===== src/rtl/isa_pkg.sv =====
// Shared ISA definitions: opcodes, instruction field positions and the
// entry-encoder state encoding. Imported by both encoder and decoder so the
// word layout lives in exactly one place.
package isa_pkg;

    localparam int unsigned INSTR_W = 16;
    localparam int unsigned FIELD_W = 4;
    localparam int unsigned IMM_W   = 8;
    localparam int unsigned STEP_W  = 2;

    // Opcodes
    localparam logic [FIELD_W-1:0] OP_NOP    = 4'h0;
    localparam logic [FIELD_W-1:0] LD_OPCODE = 4'h1;
    localparam logic [FIELD_W-1:0] OP_ADD    = 4'h2;
    localparam logic [FIELD_W-1:0] OP_SUB    = 4'h3;

    // Field bit positions
    localparam int unsigned OP_MSB     = 15;
    localparam int unsigned OP_LSB     = 12;
    localparam int unsigned RD_IMM_MSB = 11;
    localparam int unsigned RD_IMM_LSB = 8;
    localparam int unsigned RD_REG_MSB = 7;
    localparam int unsigned RD_REG_LSB = 4;
    localparam int unsigned RS_MSB     = 3;
    localparam int unsigned RS_LSB     = 0;
    localparam int unsigned IMM_MSB    = 7;
    localparam int unsigned IMM_LSB    = 0;

    // Encoder entry states; values 0..3 are shown directly on the LEDs
    typedef enum logic [2:0] {
        S_OP   = 3'd0,
        S_RD   = 3'd1,
        S_SRC  = 3'd2,
        S_SEND = 3'd3,
        S_FULL = 3'd4
    } enc_state_t;

    // LED step code: the full state shares code 3 with S_SEND
    function automatic logic [STEP_W-1:0] step_of(input enc_state_t s);
        return (s == S_FULL) ? 2'd3 : s[STEP_W-1:0];
    endfunction

endpackage


===== src/rtl/instr_pack.sv =====
// Combinational instruction packer: {op, rd, rs, imm} -> 16-bit word.
// Immediate format {op, rd, imm} when op is the load opcode, otherwise
// register format {op, 4'h0, rd, rs}.
//   op, rd, rs : 4-bit fields
//   imm        : 8-bit immediate
//   word_c     : packed instruction (combinational)
module instr_pack #(
    parameter logic [3:0] LD_OPCODE = isa_pkg::LD_OPCODE
) (
    input  logic [3:0]  op,
    input  logic [3:0]  rd,
    input  logic [3:0]  rs,
    input  logic [7:0]  imm,
    output logic [15:0] word_c
);
    import isa_pkg::*;

    // Place fields; unused bits of the register format stay zero
    always_comb begin
        word_c = '0;
        word_c[OP_MSB:OP_LSB] = op;
        if (op == LD_OPCODE) begin
            word_c[RD_IMM_MSB:RD_IMM_LSB] = rd;
            word_c[IMM_MSB:IMM_LSB]       = imm;
        end else begin
            word_c[RD_REG_MSB:RD_REG_LSB] = rd;
            word_c[RS_MSB:RS_LSB]         = rs;
        end
    end

endmodule


===== src/rtl/instr_encoder.sv =====
// Instruction-entry encoder: builds instruction words from switches over
// three enter presses and hands each to instruction memory via valid/ready.
//   clk, rst_n     : clock, async active-low reset
//   sw             : switch value captured on enter
//   enter, clear   : single-cycle pulses (clear has priority)
//   instr_out      : assembled word
//   instr_valid    : instr_out/wr_addr valid for write
//   instr_ready    : memory accepts word this cycle
//   wr_addr        : target address
//   mem_full       : last address written, entry blocked until clear
//   step           : LED state code
module instr_encoder #(
    parameter int unsigned ADDR_W    = 4,
    parameter logic [3:0]  LD_OPCODE = isa_pkg::LD_OPCODE
) (
    input  logic              clk,
    input  logic              rst_n,
    input  logic [7:0]        sw,
    input  logic              enter,
    input  logic              clear,
    output logic [15:0]       instr_out,
    output logic              instr_valid,
    input  logic              instr_ready,
    output logic [ADDR_W-1:0] wr_addr,
    output logic              mem_full,
    output logic [1:0]        step
);
    import isa_pkg::*;

    enc_state_t        state_q, state_d;
    logic [3:0]        op_q, op_d, rd_q, rd_d, rs_q, rs_d;
    logic [7:0]        imm_q, imm_d;
    logic [15:0]       instr_d, word_c;
    logic              valid_d, full_d;
    logic [ADDR_W-1:0] addr_d;
    logic [1:0]        step_d;

    // Word is packed from the values being latched this cycle
    instr_pack #(.LD_OPCODE(LD_OPCODE)) u_pack (
        .op     (op_q),
        .rd     (rd_q),
        .rs     (rs_d),
        .imm    (imm_d),
        .word_c (word_c)
    );

    // State register
    always_ff @(posedge clk or negedge rst_n) begin
        if (!rst_n) state_q <= S_OP;
        else        state_q <= state_d;
    end

    // Next-state and next-output logic
    always_comb begin
        state_d = state_q;
        op_d    = op_q;
        rd_d    = rd_q;
        rs_d    = rs_q;
        imm_d   = imm_q;
        instr_d = instr_out;
        valid_d = 1'b0;
        addr_d  = wr_addr;
        full_d  = mem_full;
        unique case (state_q)
            S_OP, S_RD, S_SRC: begin
                if (clear) begin
                    state_d = S_OP;
                    op_d    = '0;
                    rd_d    = '0;
                    rs_d    = '0;
                    imm_d   = '0;
                end else if (enter) begin
                    if (state_q == S_OP) begin
                        op_d    = sw[3:0];
                        state_d = S_RD;
                    end else if (state_q == S_RD) begin
                        rd_d    = sw[3:0];
                        state_d = S_SRC;
                    end else begin
                        if (op_q == LD_OPCODE) imm_d = sw;
                        else                   rs_d  = sw[3:0];
                        instr_d = word_c;
                        valid_d = 1'b1;
                        state_d = S_SEND;
                    end
                end
            end
            S_SEND: begin
                // Valid is held until accepted; clear and enter are ignored
                valid_d = 1'b1;
                if (instr_ready) begin
                    valid_d = 1'b0;
                    if (wr_addr == '1) begin
                        full_d  = 1'b1;
                        state_d = S_FULL;
                    end else begin
                        addr_d  = wr_addr + ADDR_W'(1);
                        state_d = S_OP;
                    end
                end
            end
            S_FULL: begin
                if (clear) begin
                    addr_d  = '0;
                    full_d  = 1'b0;
                    state_d = S_OP;
                end
            end
            default: state_d = S_OP;
        endcase
        step_d = step_of(state_d);
    end

    // Registered datapath and outputs
    always_ff @(posedge clk or negedge rst_n) begin
        if (!rst_n) begin
            op_q        <= '0;
            rd_q        <= '0;
            rs_q        <= '0;
            imm_q       <= '0;
            instr_out   <= '0;
            instr_valid <= 1'b0;
            wr_addr     <= '0;
            mem_full    <= 1'b0;
            step        <= '0;
        end else begin
            op_q        <= op_d;
            rd_q        <= rd_d;
            rs_q        <= rs_d;
            imm_q       <= imm_d;
            instr_out   <= instr_d;
            instr_valid <= valid_d;
            wr_addr     <= addr_d;
            mem_full    <= full_d;
            step        <= step_d;
        end
    end

endmodule


===== config.mk =====
export PLATFORM = ihp-sg13g2
export DESIGN_NAME = instr_encoder
export DESIGN_NICKNAME = d
export VERILOG_FILES = /design/src/rtl/isa_pkg.sv /design/src/rtl/instr_pack.sv /design/src/rtl/instr_encoder.sv
export SDC_FILE = /design/constraint.sdc
export NUM_CORES = 1
export LEC_CHECK = 0
export ABC_AREA = 1
export ABC_CLOCK_PERIOD_IN_PS = 1040
export BUFFER_PORTS_ARGS = -buffer_cell sg13g2_buf_2
export CAP_MARGIN = 20
export CORE_MARGIN = 20
export CORE_UTILIZATION = 40
export CTS_CLUSTER_DIAMETER = 120
export CTS_CLUSTER_SIZE = 8
export DETAILED_ROUTE_END_ITERATION = 12
export HOLD_SLACK_MARGIN = 0.15
export PLACE_DENSITY_LB_ADDON = 0.2
export SYNTH_ARGS = -nofsm -noshare
export SYNTH_HDL_FRONTEND = slang
export SYNTH_SLANG_ARGS = --single-unit
export TNS_END_PERCENT = 10

===== constraint.sdc =====
create_clock -name clk -period 1.04 [get_ports clk]
set_clock_uncertainty 0.05 [all_clocks]
set_input_delay 0.26 -clock clk [delete_from_list [all_inputs] [get_ports clk]]
set_output_delay 0.26 -clock clk [all_outputs]
set_load 0.05 [all_outputs]

; Yosys cells after proc, flatten, opt, wreduce, memory -nomap -nowiden
; Index checks and enable logic that the tools add are counted.
[op_classes]
addsub = 1
eq_ne = 12
mux = 44
n_bitwise = 3
n_reduce_logical = 11
[op_table]
columns = cell, count
row1 = $mux W4, 17
row2 = $mux W8, 7
row3 = $mux W3, 5
row4 = $reduce_and A4 Y1, 3
row5 = $ne A2 B2 Y1 const B, 5
row6 = $mux W1, 9
row7 = $pmux W3 S3, 1
row8 = $pmux W4 S2, 1
row9 = $reduce_bool A2 Y1, 4
row10 = $eq A3 B2 Y1 const B, 2
row11 = $eq A3 B3 Y1 const B, 2
row12 = $reduce_and A5 Y1, 1
row13 = $add A4 B1 Y4 const B, 1
row14 = $eq A4 B1 Y1 const B, 1
row15 = $eq A4 B4 Y1 const B, 1
row16 = $mux W2, 2
row17 = $pmux W1 S2, 2
row18 = $eq A3 B1 Y1 const B, 1
row19 = $logic_not A3 Y1, 1
row20 = $not A1 Y1, 3
row21 = $reduce_and A3 Y1, 1
row22 = $reduce_or A3 Y1, 1
[word_totals]
ff_bits = 47
in_bits = 13
output_inout_bits = 24

; Depth between registers and ports, before layout
; Gate-level depths: netlist of run 1.
[depth]
depth_word = 8
ltp_mapped = 11

; By module
; From an unflattened synthesis of run 1, not the netlist that was laid out.
[hier_totals]
cells_unflattened = 266
hier_area_um2 = 4193.1
[modules_own_cells]
columns = module, n_inst, cells_each, area_per_inst_um2, seq_area_each_um2
row1 = instr_encoder, 1, 229, 3853.8, 2302.5
row2 = instr_pack, 1, 37, 339.3, 0.0

; Worst setup path after synthesis of run 1
; OpenSTA, ideal clock, no wires.
[synth_timing]
path_type = register to register
startpoint = reg wr_addr[0]
endpoint = reg wr_addr[0]
t_arrival_ns = 0.909
required_time_ns = 0.867
path_slack_ns = -0.042
path_stages_with_launch = 7
n_path_buf = 0
period_less_slack_ns = 1.082
cell_sequence = dfrbpq_1 -> nand2_1 -> nor2_1 -> nand3_1 -> nor2b_2 -> nand2_1 -> nor2b_1
[synth_via]
elab_chain_cells = 4
word_cells_on_any_way = 7
[synth_rtl]
columns = item, line
row1 = "start, declared", instr_encoder.sv:24  ; output logic [ADDR_W-1:0] wr_addr,
row2 = "start signal, assigned", instr_encoder.sv:133  ; wr_addr <= addr_d;
row3 = $add A4 B1 Y4, instr_encoder.sv:97  ; addr_d = wr_addr + ADDR_W'(1);
row4 = $mux W4, instr_encoder.sv:93  ; if (wr_addr == '1) begin
row5 = $mux W4, instr_encoder.sv:91  ; if (instr_ready) begin
row6 = $pmux W4 S2, instr_encoder.sv:64  ; unique case (state_q)
; Parallel ways exist; a longest one is shown, timed or not. The select of a mux whose other input is x is not followed.
; A chain may end at the register's enable or synchronous reset.

; Worst setup path in the final report of run 1
[layout_timing]
startpoint = reg state_q[2]
endpoint = reg wr_addr[1]
[layout_via]
elab_chain_cells = 3
word_cells_on_any_way = 8
[layout_rtl]
columns = item, line
row1 = "start, declared", instr_encoder.sv:30  ; enc_state_t state_q, state_d;
row2 = "start signal, assigned", instr_encoder.sv:50  ; else state_q <= state_d;
row3 = $eq A3 B2 Y1 or $eq A3 B3 Y1 (tied branches), instr_encoder.sv:64
row4 = $ne A2 B2 Y1 (no source line) or $reduce_bool A2 Y1 (tied branches), n/a
row5 = $reduce_and A4 Y1 (no source line), n/a
; Parallel ways exist; a longest one is shown, timed or not.

==> summary.md, run 1 <==
| Metric | Value |
|---|---|
| Maximum clock insertion buffer count | 2 |
| Critical path type | flop to flop |
| # IOs | 37 |
| R2r endpoint | wr_addr[1]$_DFFE_PN0P_ |
| Series of cell instances along the critical path | inv_2, buf_1, nor3_2, nand2_1, nand2b_1, nand2_1, nor2b_2, buf_2, nand2_1, a22oi_1 |
| Slew of the pin with the lowest slew margin | 0.2315 ns |
| Initial DRC Count | 107 |
| Horizontal die dimension | 139.3 µm |
| Iteration count of the initial detailed-routing pass | 4 |
| Total inserted antenna cells | 0 |
| Violated checks | negative setup slack |
| Aggregate global routing overflow | 0 |
| Placeable core area | 9344 µm² |
| Achievable Freq | 0.9120 GHz |
| CTS tree | done |
| Final hold slack | 0.2077 ns |
| Final GP Congestion | 0.4864 |
| Post-detailed-routing wire length | 7417 µm |
| Number of well taps | 0 |
| Setup slack of the worst register-to-register path | -0.06 ns |
| Sort of element at the start of the critical path | flop |
| P&R area growth vs syn | 31.08% |
| Later-pin clock latency in the skew report | 0.23 ns |
| Share of the yosys chip area belonging to registers | 58.35% |
| Number of core rows | 25 |
| Wire length of the first global-routing pass | 11890 µm |
| Remaining antenna violation count after routing | 0 |
| RSZ-0062 raised after global routing | true |
| Number of warning messages in the yosys log | 1 |
| Via density per instance | 5.287 |
| Worst setup path startpoint | state_q[2]$_DFF_PN0_ |
| DR vias | 1935 |
| Num CTS Buffers | 9 |
| Final core utilization | 55.36% |
| Worst slew slack as a fraction of its limit | 90.77% |
| Syn Area/Cell | 16.58 µm² |
| Critical path peak fanout | 4 |
| Final count of pins violating max slew | 0 |
| Critical Path Sink | wr_addr[1]$_DFFE_PN0P_ |
| Average routed wire per standard cell | 20.27 µm |
| Post-layout net count | 374 |
| Total chip power | 5.069 mW |
| Netlist area before placement | 3946 µm² |
| Max stage delay on crit path | 0.20 ns |
| Critical path capture point type | flop |
| Count of endpoints failing hold in the final timing report | 0 |
| Remaining routing DRC violations | 0 |
| Post-route fraction of the period consumed by the critical path | 105.4% |
| Num Clock Sinks | 47 |
| Via count of the first global-routing pass | 2014 |
| HPWL after detailed placement | 5724 µm |
| Worst-path clk slew | 0.05 ns |
| P_leak | 286.2 nW |
| Syn nets | 251 |
| Pins over their fanout limit | 0 |
| Number of cells produced by synthesis | 238 |
| Sum of negative setup slack | -0.6411 ns |
| Share of cells above drive strength 1 | 26.23% |
| Pwr/cell area | 980.0 nW/µm² |
| Aggregate global-route resource usage | 5.518% |
| Initial antenna violation count | 0 |
| Final setup violation count | 19 |
| Root buf cell | sg13g2_buf_4 |
| Die height | 139.3 µm |
| Count of hold-fix buffers inserted at cts | 0 |
| Synthesized flop and latch total | 47 |
| Final Critical Period | 1.096 ns |
| Depth of the worst register-to-register path | 10 |
| Maximum number of pins on one net before global-route repair | 9 |
| CP max stage cell | sg13g2_dfrbpq_1 |
| Worst R2R Start | state_q[2]$_DFF_PN0_ |
| CTS H-Tree Depth | 3 |
| Req. time, crit path | 1.10 ns |
| Status | finished with violations |
| Initial core utilization | 42.23% |
| Total of buffers placed on input and output ports | 36 |
| Smallest setup slack after layout | -0.05645 ns |
| Synth unique cells | 23 |
| Maximum vdd drop | 7.122 mV |
| Max Cap Viol | 0 |
| Die area | 19410 µm² |
| Arrival time at the worst endpoint | 1.16 ns |
| Hold crit path type | primary input to async pin |
| Most Frequent Cell on Critical Path | sg13g2_nand2_1 |
-- worst max-delay path: cells and delay by family, from the launching register on --
family	cells	cell delay, ns
AOI/OAI and AO/OA	1	0.07
buffers and inverters	3	0.22
and+or+nand+nor	6	0.43
DFF	1	0.20
-- per-stage QoR --
step	cell area, µm²	instances	worst slack [ns]
after floorplan	3950	238	0.02085
after global placement	4819	340	-0.08203
after detailed placement	4819	340	-0.1017
after CTS	5068	359	-0.04789
after global routing	5173	366	-0.1432
final	5173	366	-0.05645
-- layout by cell type (no fill, tap or decap), drive strengths merged --
cell and n:
o21ai 17, inv 28, and3 4, mux2 3
nand2 62, dfrbpq 47, a22oi 5, nand3 17
nand4 5, nor3 2, nor2b 3, buf 130
nand2b 17, and2 8, a21oi 8, nor2 10
-- kinds of logic (layout without fill, tap and decap cells) --
group | Yosys count | count (layout) | synth area share (%)
buf+inv | 30 | 158 | 5.242
simple gates | 128 | 128 | 27.91
mux | 3 | 3 | 1.379
compound gates | 30 | 30 | 7.122
flops | 47 | 47 | 58.35
-- synth_stat cells --
cell	instances	share of area [%]
sg13g2_o21ai_1	17	3.9
sg13g2_nand2b_1	17	3.9
sg13g2_nor2_1	6	1.1
sg13g2_dfrbpq_1	47	58
sg13g2_nand3_1	17	3.9
sg13g2_a22oi_1	5	1.4
sg13g2_buf_4	1	0.37
sg13g2_inv_1	23	3.2
sg13g2_nor2b_2	1	0.32
sg13g2_nor3_1	2	0.46
sg13g2_nor2b_1	2	0.46
sg13g2_nor2_2	4	1.1
sg13g2_a21oi_1	8	1.8
sg13g2_buf_8	1	0.60
sg13g2_nand2_2	8	2.2
sg13g2_and3_1	4	1.3
sg13g2_inv_2	2	0.37
sg13g2_mux2_1	3	1.4
sg13g2_and2_1	8	1.8
sg13g2_nand2_1	54	9.9
sg13g2_nand4_1	5	1.4
sg13g2_inv_4	2	0.55
sg13g2_buf_1	1	0.18
-- routing by layer --
layer	track usage, %	wire [µm]	vias up
Metal1	-	-	1060
Metal4	0.1918	206	0
Metal3	8.569	3212	30
Metal2	14.00	3998	845
Metal5	0	0	-
-- worst min-delay path by stage --
stage	cells after the start	slack (ns)	start	to
after floorplan	2	0.23	op_q[0]$_DFFE_PN0P_	op_q[0]$_DFFE_PN0P_
after global placement	2	0.23	instr_out[12]$_DFFE_PN0P_	instr_out[12]$_DFFE_PN0P_
after detailed placement	2	0.23	instr_out[12]$_DFFE_PN0P_	instr_out[12]$_DFFE_PN0P_
after CTS	1	0.21	rst_n	wr_addr[0]$_DFFE_PN0P_
after global routing	1	0.20	rst_n	wr_addr[0]$_DFFE_PN0P_
final	1	0.21	rst_n	wr_addr[0]$_DFFE_PN0P_
-- final cells by class --
class / instances / area, µm²
clock inverter: 1 / 5.443
fill: 552 / 4171
multi-input combinational: 161 / 1475
timing repair buffer: 115 / 1040
inverter: 27 / 166.9
sequential: 47 / 2312
clock buffer: 15 / 174.2
-- repair_timing --
action / 4_1_cts / 5_1_grt
cloned: 0 / 0
pin swaps: 11 / 16
gates resized for setup: 9 / 11
hold endpoints to repair: 0 / 0
setup endpoints to repair: 29 / 43
setup buffers: 3 / 7
-- report_power, final --
| part | internal [mW] | switching [mW] |
|---|---|---|
| registers | 2.92 | 0.123 |
| logic | 0.413 | 0.826 |
| clock network | 0.386 | 0.400 |
| total | 3.72 | 1.35 |
-- registers in the layout, indices dropped and copies added, names as in the netlist, 2 cells and up --
| register | flops |
|---|---|
| imm_q | 8 |
| step | 2 |
| state_q | 3 |
| wr_addr | 4 |
| op_q | 4 |
| instr_out | 16 |
| rd_q | 4 |
| rs_q | 4 |
Power figures use the tool's default switching activity.
==> run 2: changes to the inputs <==
--- a/config.mk
+++ b/config.mk
@@ -11,6 +11,7 @@
 export CAP_MARGIN = 20
 export CORE_MARGIN = 20
 export CORE_UTILIZATION = 40
+export CTS_BUF_LIST = sg13g2_buf_16
 export CTS_CLUSTER_DIAMETER = 120
 export CTS_CLUSTER_SIZE = 8
 export DETAILED_ROUTE_END_ITERATION = 12
==> summary.md, run 2 (same netlist as run 1, synthesis figures left out) <==
| Metric | Value |
|---|---|
| Post-layout net count | 378 (+1.1%) |
| Remaining antenna violation count after routing | 0 (unchanged) |
| Placeable core area | 9344 µm² (unchanged) |
| Total of buffers placed on input and output ports | 36 (unchanged) |
| Hold crit path type | flop to flop |
| Aggregate global routing overflow | 0 (unchanged) |
| Smallest setup slack after layout | -0.04160 ns (+0.01485 ns) |
| Metal3 wire len | 3261 µm (+1.5%) |
| Aggregate global-route resource usage | 5.575% (+0.057 points) |
| Worst R2R Start | state_q[1]$_DFF_PN0_ |
| Initial core utilization | 42.23% (unchanged) |
| DR vias | 1956 (+1.1%) |
| Series of cell instances along the critical path | nand2_2, nand2_2, nor2_2, nand2_2, buf_8, buf_8, nand2b_1, nand4_1, a22oi_1 |
| Final setup violation count | 16 (-3) |
| Later-pin clock latency in the skew report | 0.16 ns (-0.07 ns) |
| Arrival time at the worst endpoint | 1.06 ns (-0.10 ns) |
| Final-layout fill cell count | 528 (-4.3%) |
| Horizontal die dimension | 139.3 µm (unchanged) |
| Post-route fraction of the period consumed by the critical path | 104.0% (-1.4 points) |
| Largest register FFs | 16 (unchanged) |
| Pins over their fanout limit | 0 (unchanged) |
| Num CTS Buffers | 9 (unchanged) |
| Post-Place Cells | 340 (unchanged) |
| # IOs | 37 (unchanged) |
| Req. time, crit path | 1.02 ns (-0.08 ns) |
| Final count of pins violating max slew | 0 (unchanged) |
| Critical path type | flop to flop |
| Most Frequent Cell on Critical Path | sg13g2_nand2_2 |
| Initial antenna violation count | 0 (unchanged) |
| Register bank with the most flops | instr_out |
| Max stage delay on crit path | 0.20 ns (about the same) |
| Share of cells above drive strength 1 | 27.30% (+1.1 points) |
| Violated checks | negative setup slack |
| RSZ-0062 raised after global routing | true |
| Max Cap Viol | 0 (unchanged) |
| Sort of element at the start of the critical path | flop |
| Root buf cell | sg13g2_buf_16 |
| Count of endpoints failing hold in the final timing report | 0 (unchanged) |
| Top library cells by usage in the layout, fill and taps aside | sg13g2_buf_1 (65), sg13g2_buf_2 (44), sg13g2_nand2_1 (43) |
| Num Clock Sinks | 47 (unchanged) |
| Most frequent standard cell in the layout excluding fill and tap cells | sg13g2_buf_1 |
| Number of cells in the finished layout apart from fillers | 370 (+1.1%) |
| Final Critical Period | 1.082 ns (-0.01485 ns) |
| Pwr/cell area | 1116 nW/µm² (+14%) |
| CTS H-Tree Depth | 3 (unchanged) |
| Number of well taps | 0 (unchanged) |
| Average routed wire per standard cell | 20.53 µm (+1.3%) |
| Status | finished with violations |
| Remaining routing DRC violations | 0 (unchanged) |
| Slew of the pin with the lowest slew margin | 0.2276 ns (-0.003921 ns) |
| Metal2 wire length | 4222 µm (+5.6%) |
| Total chip power | 6.138 mW (+21%) |
| Die height | 139.3 µm (unchanged) |
| Critical path capture point type | flop |
| P_leak | 275.6 nW (-3.7%) |
| Maximum number of pins on one net before global-route repair | 9 (unchanged) |
| Total inserted antenna cells | 0 (unchanged) |
| Final core utilization | 58.84% (+3.5 points) |
| CP max stage cell | sg13g2_dfrbpq_2 |
| Final GP Congestion | 0.4864 (unchanged) |
| Worst slew slack as a fraction of its limit | 90.92% (+0.16 points) |
| Via density per instance | 5.286 (about the same) |
| Iteration count of the initial detailed-routing pass | 4 (unchanged) |
| Initial DRC Count | 94 (-12%) |
| P&R area growth vs syn | 39.31% |
| Largest registers in the final layout | instr_out: 16 flops, imm_q: 8 flops |
| Metal4 routed WL | 112 µm (-46%) |
| Achievable Freq | 0.9246 GHz (+1.4%) |
| Maximum vdd drop | 13.07 mV (+84%) |
| Count of hold-fix buffers inserted at cts | 0 (unchanged) |
| Critical path peak fanout | 6 (+2) |
| Number of core rows | 25 (unchanged) |
| Wire length of the first global-routing pass | 11980 µm (+0.78%) |
| Final hold slack | 0.2379 ns (+0.03017 ns) |
| Worst setup path startpoint | state_q[1]$_DFF_PN0_ |
| CTS tree | done |
| Hold_sp | instr_out[0]$_DFFE_PN0P_ |
| Post-detailed-routing wire length | 7597 µm (+2.4%) |
| Die area | 19410 µm² (unchanged) |
| Maximum clock insertion buffer count | 2 (unchanged) |
| Worst-path clk slew | 0.02 ns (-0.03 ns) |
| Via count of the first global-routing pass | 2028 (+0.70%) |
| HPWL after detailed placement | 5724 µm (unchanged) |
[run 2: cell types whose count changed in the layout (fill, tap and decap cells not counted), sizes merged]
cell	previous run	this run
buf	130	128
inv	28	34
[run 2: cell type report]
cell class,instances,area (µm²),share of cell area (%)
Clock buffer,9,408.2,7.426
Clock inverter,7,38.10,0.6931
Inverter,27,165.1,3.003
Multi-Input combinational cell,161,1495,27.19
Sequential cell,47,2312,42.05
Timing Repair Buffer,119,1080,19.64
[run 2: final timing paths]
path | to | slack [ns] | cells after the start
max | instr_out[7]$_DFFE_PN0P_ | -0.04 | 9
min | instr_out[0]$_DFFE_PN0P_ | 0.24 | 2
max reg2reg | instr_out[7]$_DFFE_PN0P_ | -0.04 | 9
min reg2reg | instr_out[0]$_DFFE_PN0P_ | 0.24 | 2
max in group asynchronous | state_q[0]$_DFF_PN0_ | 0.36 | 2
min in group asynchronous | wr_addr[1]$_DFFE_PN0P_ | 0.28 | 1
[run 2: critical path: cells and delay by family (launching register included)]
family | cells | cell delay [ns]
and+or+nand+nor | 6 | 0.44
DFF | 1 | 0.20
buffers and inverters | 2 | 0.17
AOI/OAI and AO/OA | 1 | 0.09
[run 2: metrics by stage]
stage          instance area (µm²)  setup TNS, ns  worst slack, ns
2_1_floorplan                 3950              0          0.02085
3_3_place_gp                  4819         -1.539         -0.08203
3_5_place_dp                  4819         -1.730          -0.1017
4_1_cts                       5387        -0.4820         -0.04613
5_1_grt                       5498         -2.753          -0.1361
6_report                      5498        -0.4057         -0.04160
[run 2: timing repair]
| item | in CTS | in global routing |
|---|---|---|
| endpoints found under the setup margin | 24 | 43 |
| hold endpoints to repair | 0 | 0 |
| gates resized for setup | 10 | 16 |
| setup buffers | 10 | 6 |
| pin swaps | 9 | 17 |
[run 2: metal layers]
metal / GRT usage (%) / vias to the layer above / part of all wire, %
Metal1: - / 1071 / -
Metal4: 0 / 0 / 1.5
Metal5: 0 / - / 0
Metal2: 14.22 / 855 / 56
Metal3: 8.750 / 30 / 43
[run 2: report_power, final]
part / internal [mW] / switching, mW
Sequential: 2.94 / 0.126
Combinational: 0.419 / 0.830
Clock: 1.28 / 0.551
Total: 4.63 / 1.51
==> run 3: changes to the inputs <==
--- a/config.mk
+++ b/config.mk
@@ -17,7 +17,9 @@
 export DETAILED_ROUTE_END_ITERATION = 12
 export HOLD_SLACK_MARGIN = 0.15
 export PLACE_DENSITY_LB_ADDON = 0.2
+export RECOVER_POWER = 50
 export SYNTH_ARGS = -nofsm -noshare
 export SYNTH_HDL_FRONTEND = slang
+export SYNTH_HIERARCHICAL = 1
 export SYNTH_SLANG_ARGS = --single-unit
 export TNS_END_PERCENT = 10
==> summary.md, run 3 <==
| Metric | Value |
|---|---|
| Most frequent standard cell in the layout excluding fill and tap cells | sg13g2_nand2_1 |
| Number of warning messages in the yosys log | 4 (+3) |
| Share of the synthesized area in the top cell type | 54.91% (-3.4 points) |
| Later-pin clock latency in the skew report | 0.16 ns (about the same) |
| Total chip power | 5.953 mW (-3.0%) |
| Total inserted antenna cells | 0 (unchanged) |
| P&R area growth vs syn | 33.58% |
| Initial antenna violation count | 0 (unchanged) |
| DR vias | 1958 (+0.10%) |
| Smallest setup slack after layout | -0.1350 ns (-0.09341 ns) |
| Max Cap Viol | 0 (unchanged) |
| Delay-heaviest family, CP | simple AND/OR/NAND/NOR gates |
| Final GP Congestion | 0.4854 (-0.21%) |
| Maximum number of pins on one net before global-route repair | 9 (unchanged) |
| Aggregate global routing overflow | 0 (unchanged) |
| Pwr/cell area | 1063 nW/µm² (-4.8%) |
| Post-layout net count | 388 (+2.6%) |
| Metal2 wire length | 4544 µm (+7.6%) |
| Pins over their fanout limit | 0 (unchanged) |
| Share of the yosys chip area belonging to registers | 54.91% (-3.4 points) |
| Initial DRC Count | 85 (-9.6%) |
| Wire length of the first global-routing pass | 12670 µm (+5.8%) |
| Worst-path clk slew | 0.02 ns (about the same) |
| P_leak | 310.2 nW (+13%) |
| CTS H-Tree Depth | 3 (unchanged) |
| Final core utilization | 56.01% (-2.8 points) |
| Final count of pins violating max slew | 0 (unchanged) |
| Status | finished with violations |
| Horizontal die dimension | 142.4 µm (+2.2%) |
| Largest area contributor in the netlist | sg13g2_dfrbpq_1 |
| Critical path capture point type | flop |
| Arrival time at the worst endpoint | 1.16 ns (+0.10 ns) |
| Root buf cell | sg13g2_buf_16 |
| Leading cell type by number of instances after synthesis | sg13g2_nand2_1 |
| Largest cells by area after synthesis | sg13g2_dfrbpq_1 (55%), sg13g2_nand2_1 (12%), sg13g2_o21ai_1 (5.4%) |
| Critical path type | flop to flop |
| # IOs | 37 (unchanged) |
| Die area | 20270 µm² (+4.4%) |
| CTS tree | done |
| Synth unique cells | 22 (-4.3%) |
| Number of well taps | 0 (unchanged) |
| Worst slew slack as a fraction of its limit | 90.69% (-0.23 points) |
| Remaining antenna violation count after routing | 0 (unchanged) |
| Sort of element at the start of the critical path | flop |
| Remaining routing DRC violations | 0 (unchanged) |
| Number of core rows | 26 (+4.0%) |
| Register bank with the most flops | instr_out |
| Most Frequent Cell on Critical Path | sg13g2_nand2_2 |
| Metal4 routed WL | 108 µm (-3.6%) |
| Post-route fraction of the period consumed by the critical path | 113.0% (+9.0 points) |
| Syn nets | 279 (+11%) |
| Count of endpoints failing hold in the final timing report | 0 (unchanged) |
| CP max stage cell | sg13g2_dfrbpq_1 |
| Violated checks | negative setup slack |
| Setup slack of the worst register-to-register path | -0.14 ns (-0.09 ns) |
| Final hold slack | 0.2422 ns (+0.004309 ns) |
| Largest register FFs | 16 (unchanged) |
| Maximum clock insertion buffer count | 2 (unchanged) |
| Aggregate global-route resource usage | 5.671% (+0.096 points) |
| Final setup violation count | 23 (+7) |
| Via density per instance | 5.235 (-0.97%) |
| Num CTS Buffers | 9 (unchanged) |
| Synthesized flop and latch total | 47 (unchanged) |
| Count of hold-fix buffers inserted at cts | 0 (unchanged) |
| Share of cells above drive strength 1 | 32.09% (+4.8 points) |
| Number of cells in the finished layout apart from fillers | 374 (+1.1%) |
| Number of cells produced by synthesis | 266 (+12%) |
| Via count of the first global-routing pass | 2047 (+0.94%) |
| Initial core utilization | 41.93% (-0.31 points) |
| Achievable Freq | 0.8511 GHz (-8.0%) |
| Largest registers in the final layout | instr_out: 16 flops, imm_q: 8 flops |
| Iteration count of the initial detailed-routing pass | 4 (unchanged) |
| Placeable core area | 10000 µm² (+7.0%) |
| Syn Area/Cell | 15.76 µm² (-4.9%) |
| HPWL after detailed placement | 6142 µm (+7.3%) |
| Average routed wire per standard cell | 21.13 µm (+2.9%) |
| Req. time, crit path | 1.03 ns (about the same) |
| Metal3 wire len | 3248 µm (-0.40%) |
| Netlist area before placement | 4193 µm² (+6.3%) |
| Total of buffers placed on input and output ports | 36 (unchanged) |
| Hold crit path type | flop to flop |
| Top library cells by usage in the layout, fill and taps aside | sg13g2_nand2_1 (59), sg13g2_buf_1 (49), sg13g2_buf_2 (46) |
| Maximum vdd drop | 7.170 mV (-45%) |
| Slew of the pin with the lowest slew margin | 0.2334 ns (+0.005788 ns) |
| Die height | 142.4 µm (+2.2%) |
| Most used flip-flop cell after synthesis | sg13g2_dfrbpq_1 |
| Post-detailed-routing wire length | 7901 µm (+4.0%) |
| Cell types with the highest counts after synthesis | sg13g2_nand2_1 (68), sg13g2_dfrbpq_1 (47), sg13g2_inv_1 (28) |
| Uppermost routed layer | Metal4 |
| Pre-CTS setup slack | -0.2649 ns (-0.1632 ns) |
| Post-Place Cells | 359 (+5.6%) |
| Series of cell instances along the critical path | buf_2, nand2_1, nand2_2, inv_1, nand2_2, buf_2, nand2_2, a21oi_2, nand2_2, nand2_1, nand2_1, o21ai_1 |
| Num Clock Sinks | 47 (unchanged) |
| Max stage delay on crit path | 0.17 ns (-0.03 ns) |
| Critical path peak fanout | 4 (-2) |
| RSZ-0062 raised after global routing | true |
| Final Critical Period | 1.175 ns (+0.09341 ns) |
| Buffers and inverters on the worst path | 3 (+1) |
[run 3: cell types whose count changed after synthesis, moves of 5 or more]
cell             change
sg13g2_a22oi_1       -5
sg13g2_nand2b_1     -15
sg13g2_nor2b_1       +7
sg13g2_nor2_1       +10
sg13g2_and2_1        -8
sg13g2_o21ai_1       +8
sg13g2_nand2_1      +14
sg13g2_inv_1         +5
[run 3: power by group]
group          switching [mW]  total [mW]  internal [mW]
sequential             0.0977        2.97           2.87
clock                   0.536        1.79           1.26
combinational           0.772        1.19          0.417
[run 3: area by class of cell]
class                           count  area (µm²)
Inverter                           30       174.2
Fill cell                         576        4400
Multi-Input combinational cell    179        1653
Sequential cell                    47        2308
Clock buffer                        9       408.2
Clock inverter                      1       5.443
Timing Repair Buffer              108        1052
[run 3: path summary, 6_finish.rpt]
path                                               start                   endpoint  cells past startpoint
worst max-delay path                state_q[1]$_DFF_PN0_   instr_out[1]$_DFFE_PN0P_                     12
max in group asynchronous                          rst_n     wr_addr[2]$_DFFE_PN0P_                      3
worst max register to register      state_q[1]$_DFF_PN0_   instr_out[1]$_DFFE_PN0P_                     12
worst min register to register  instr_out[6]$_DFFE_PN0P_   instr_out[6]$_DFFE_PN0P_                      2
min in group asynchronous                          rst_n  instr_out[13]$_DFFE_PN0P_                      1
worst min-delay path            instr_out[6]$_DFFE_PN0P_   instr_out[6]$_DFFE_PN0P_                      2
[run 3: kinds of logic after synthesis]
family	count (synthesis)	share of synthesized area (%)
simple gates	140	28.21
flops	47	54.91
buf+inv	40	7.919
compound gates	39	8.957
[run 3: through the flow]
stage,TNS (ns),cell area (µm²)
2_1_floorplan,-1.816,4193
3_3_place_gp,-4.314,5017
3_5_place_dp,-4.806,5017
4_1_cts,-1.150,5545
5_1_grt,-3.353,5601
6_report,-1.377,5601
[run 3: what timing repair did]
action | 4_1_cts | 5_1_grt
gates resized for setup | 23 | 16
setup endpoints to repair | 29 | 37
pin swaps | 23 | 3
setup buffers | 4 | 1
[run 3: worst reg2reg max path, stage delays in order, from the launching register on]
cell and delay (ns):
sg13g2_dfrbpq_1 0.17, sg13g2_buf_2 0.09, sg13g2_nand2_1 0.09, sg13g2_nand2_2 0.05
sg13g2_inv_1 0.05, sg13g2_nand2_2 0.06, sg13g2_buf_2 0.09, sg13g2_nand2_2 0.10
sg13g2_a21oi_2 0.10, sg13g2_nand2_2 0.06, sg13g2_nand2_1 0.05, sg13g2_nand2_1 0.06
sg13g2_o21ai_1 0.04
[run 3: metal layers]
| layer | up-vias | global-route usage (%) |
|---|---|---|
| Metal4 | 0 | 0 |
| Metal3 | 27 | 8.614 |
| Metal5 | - | 0 |
| Metal1 | 1100 | - |
| Metal2 | 831 | 14.83 |
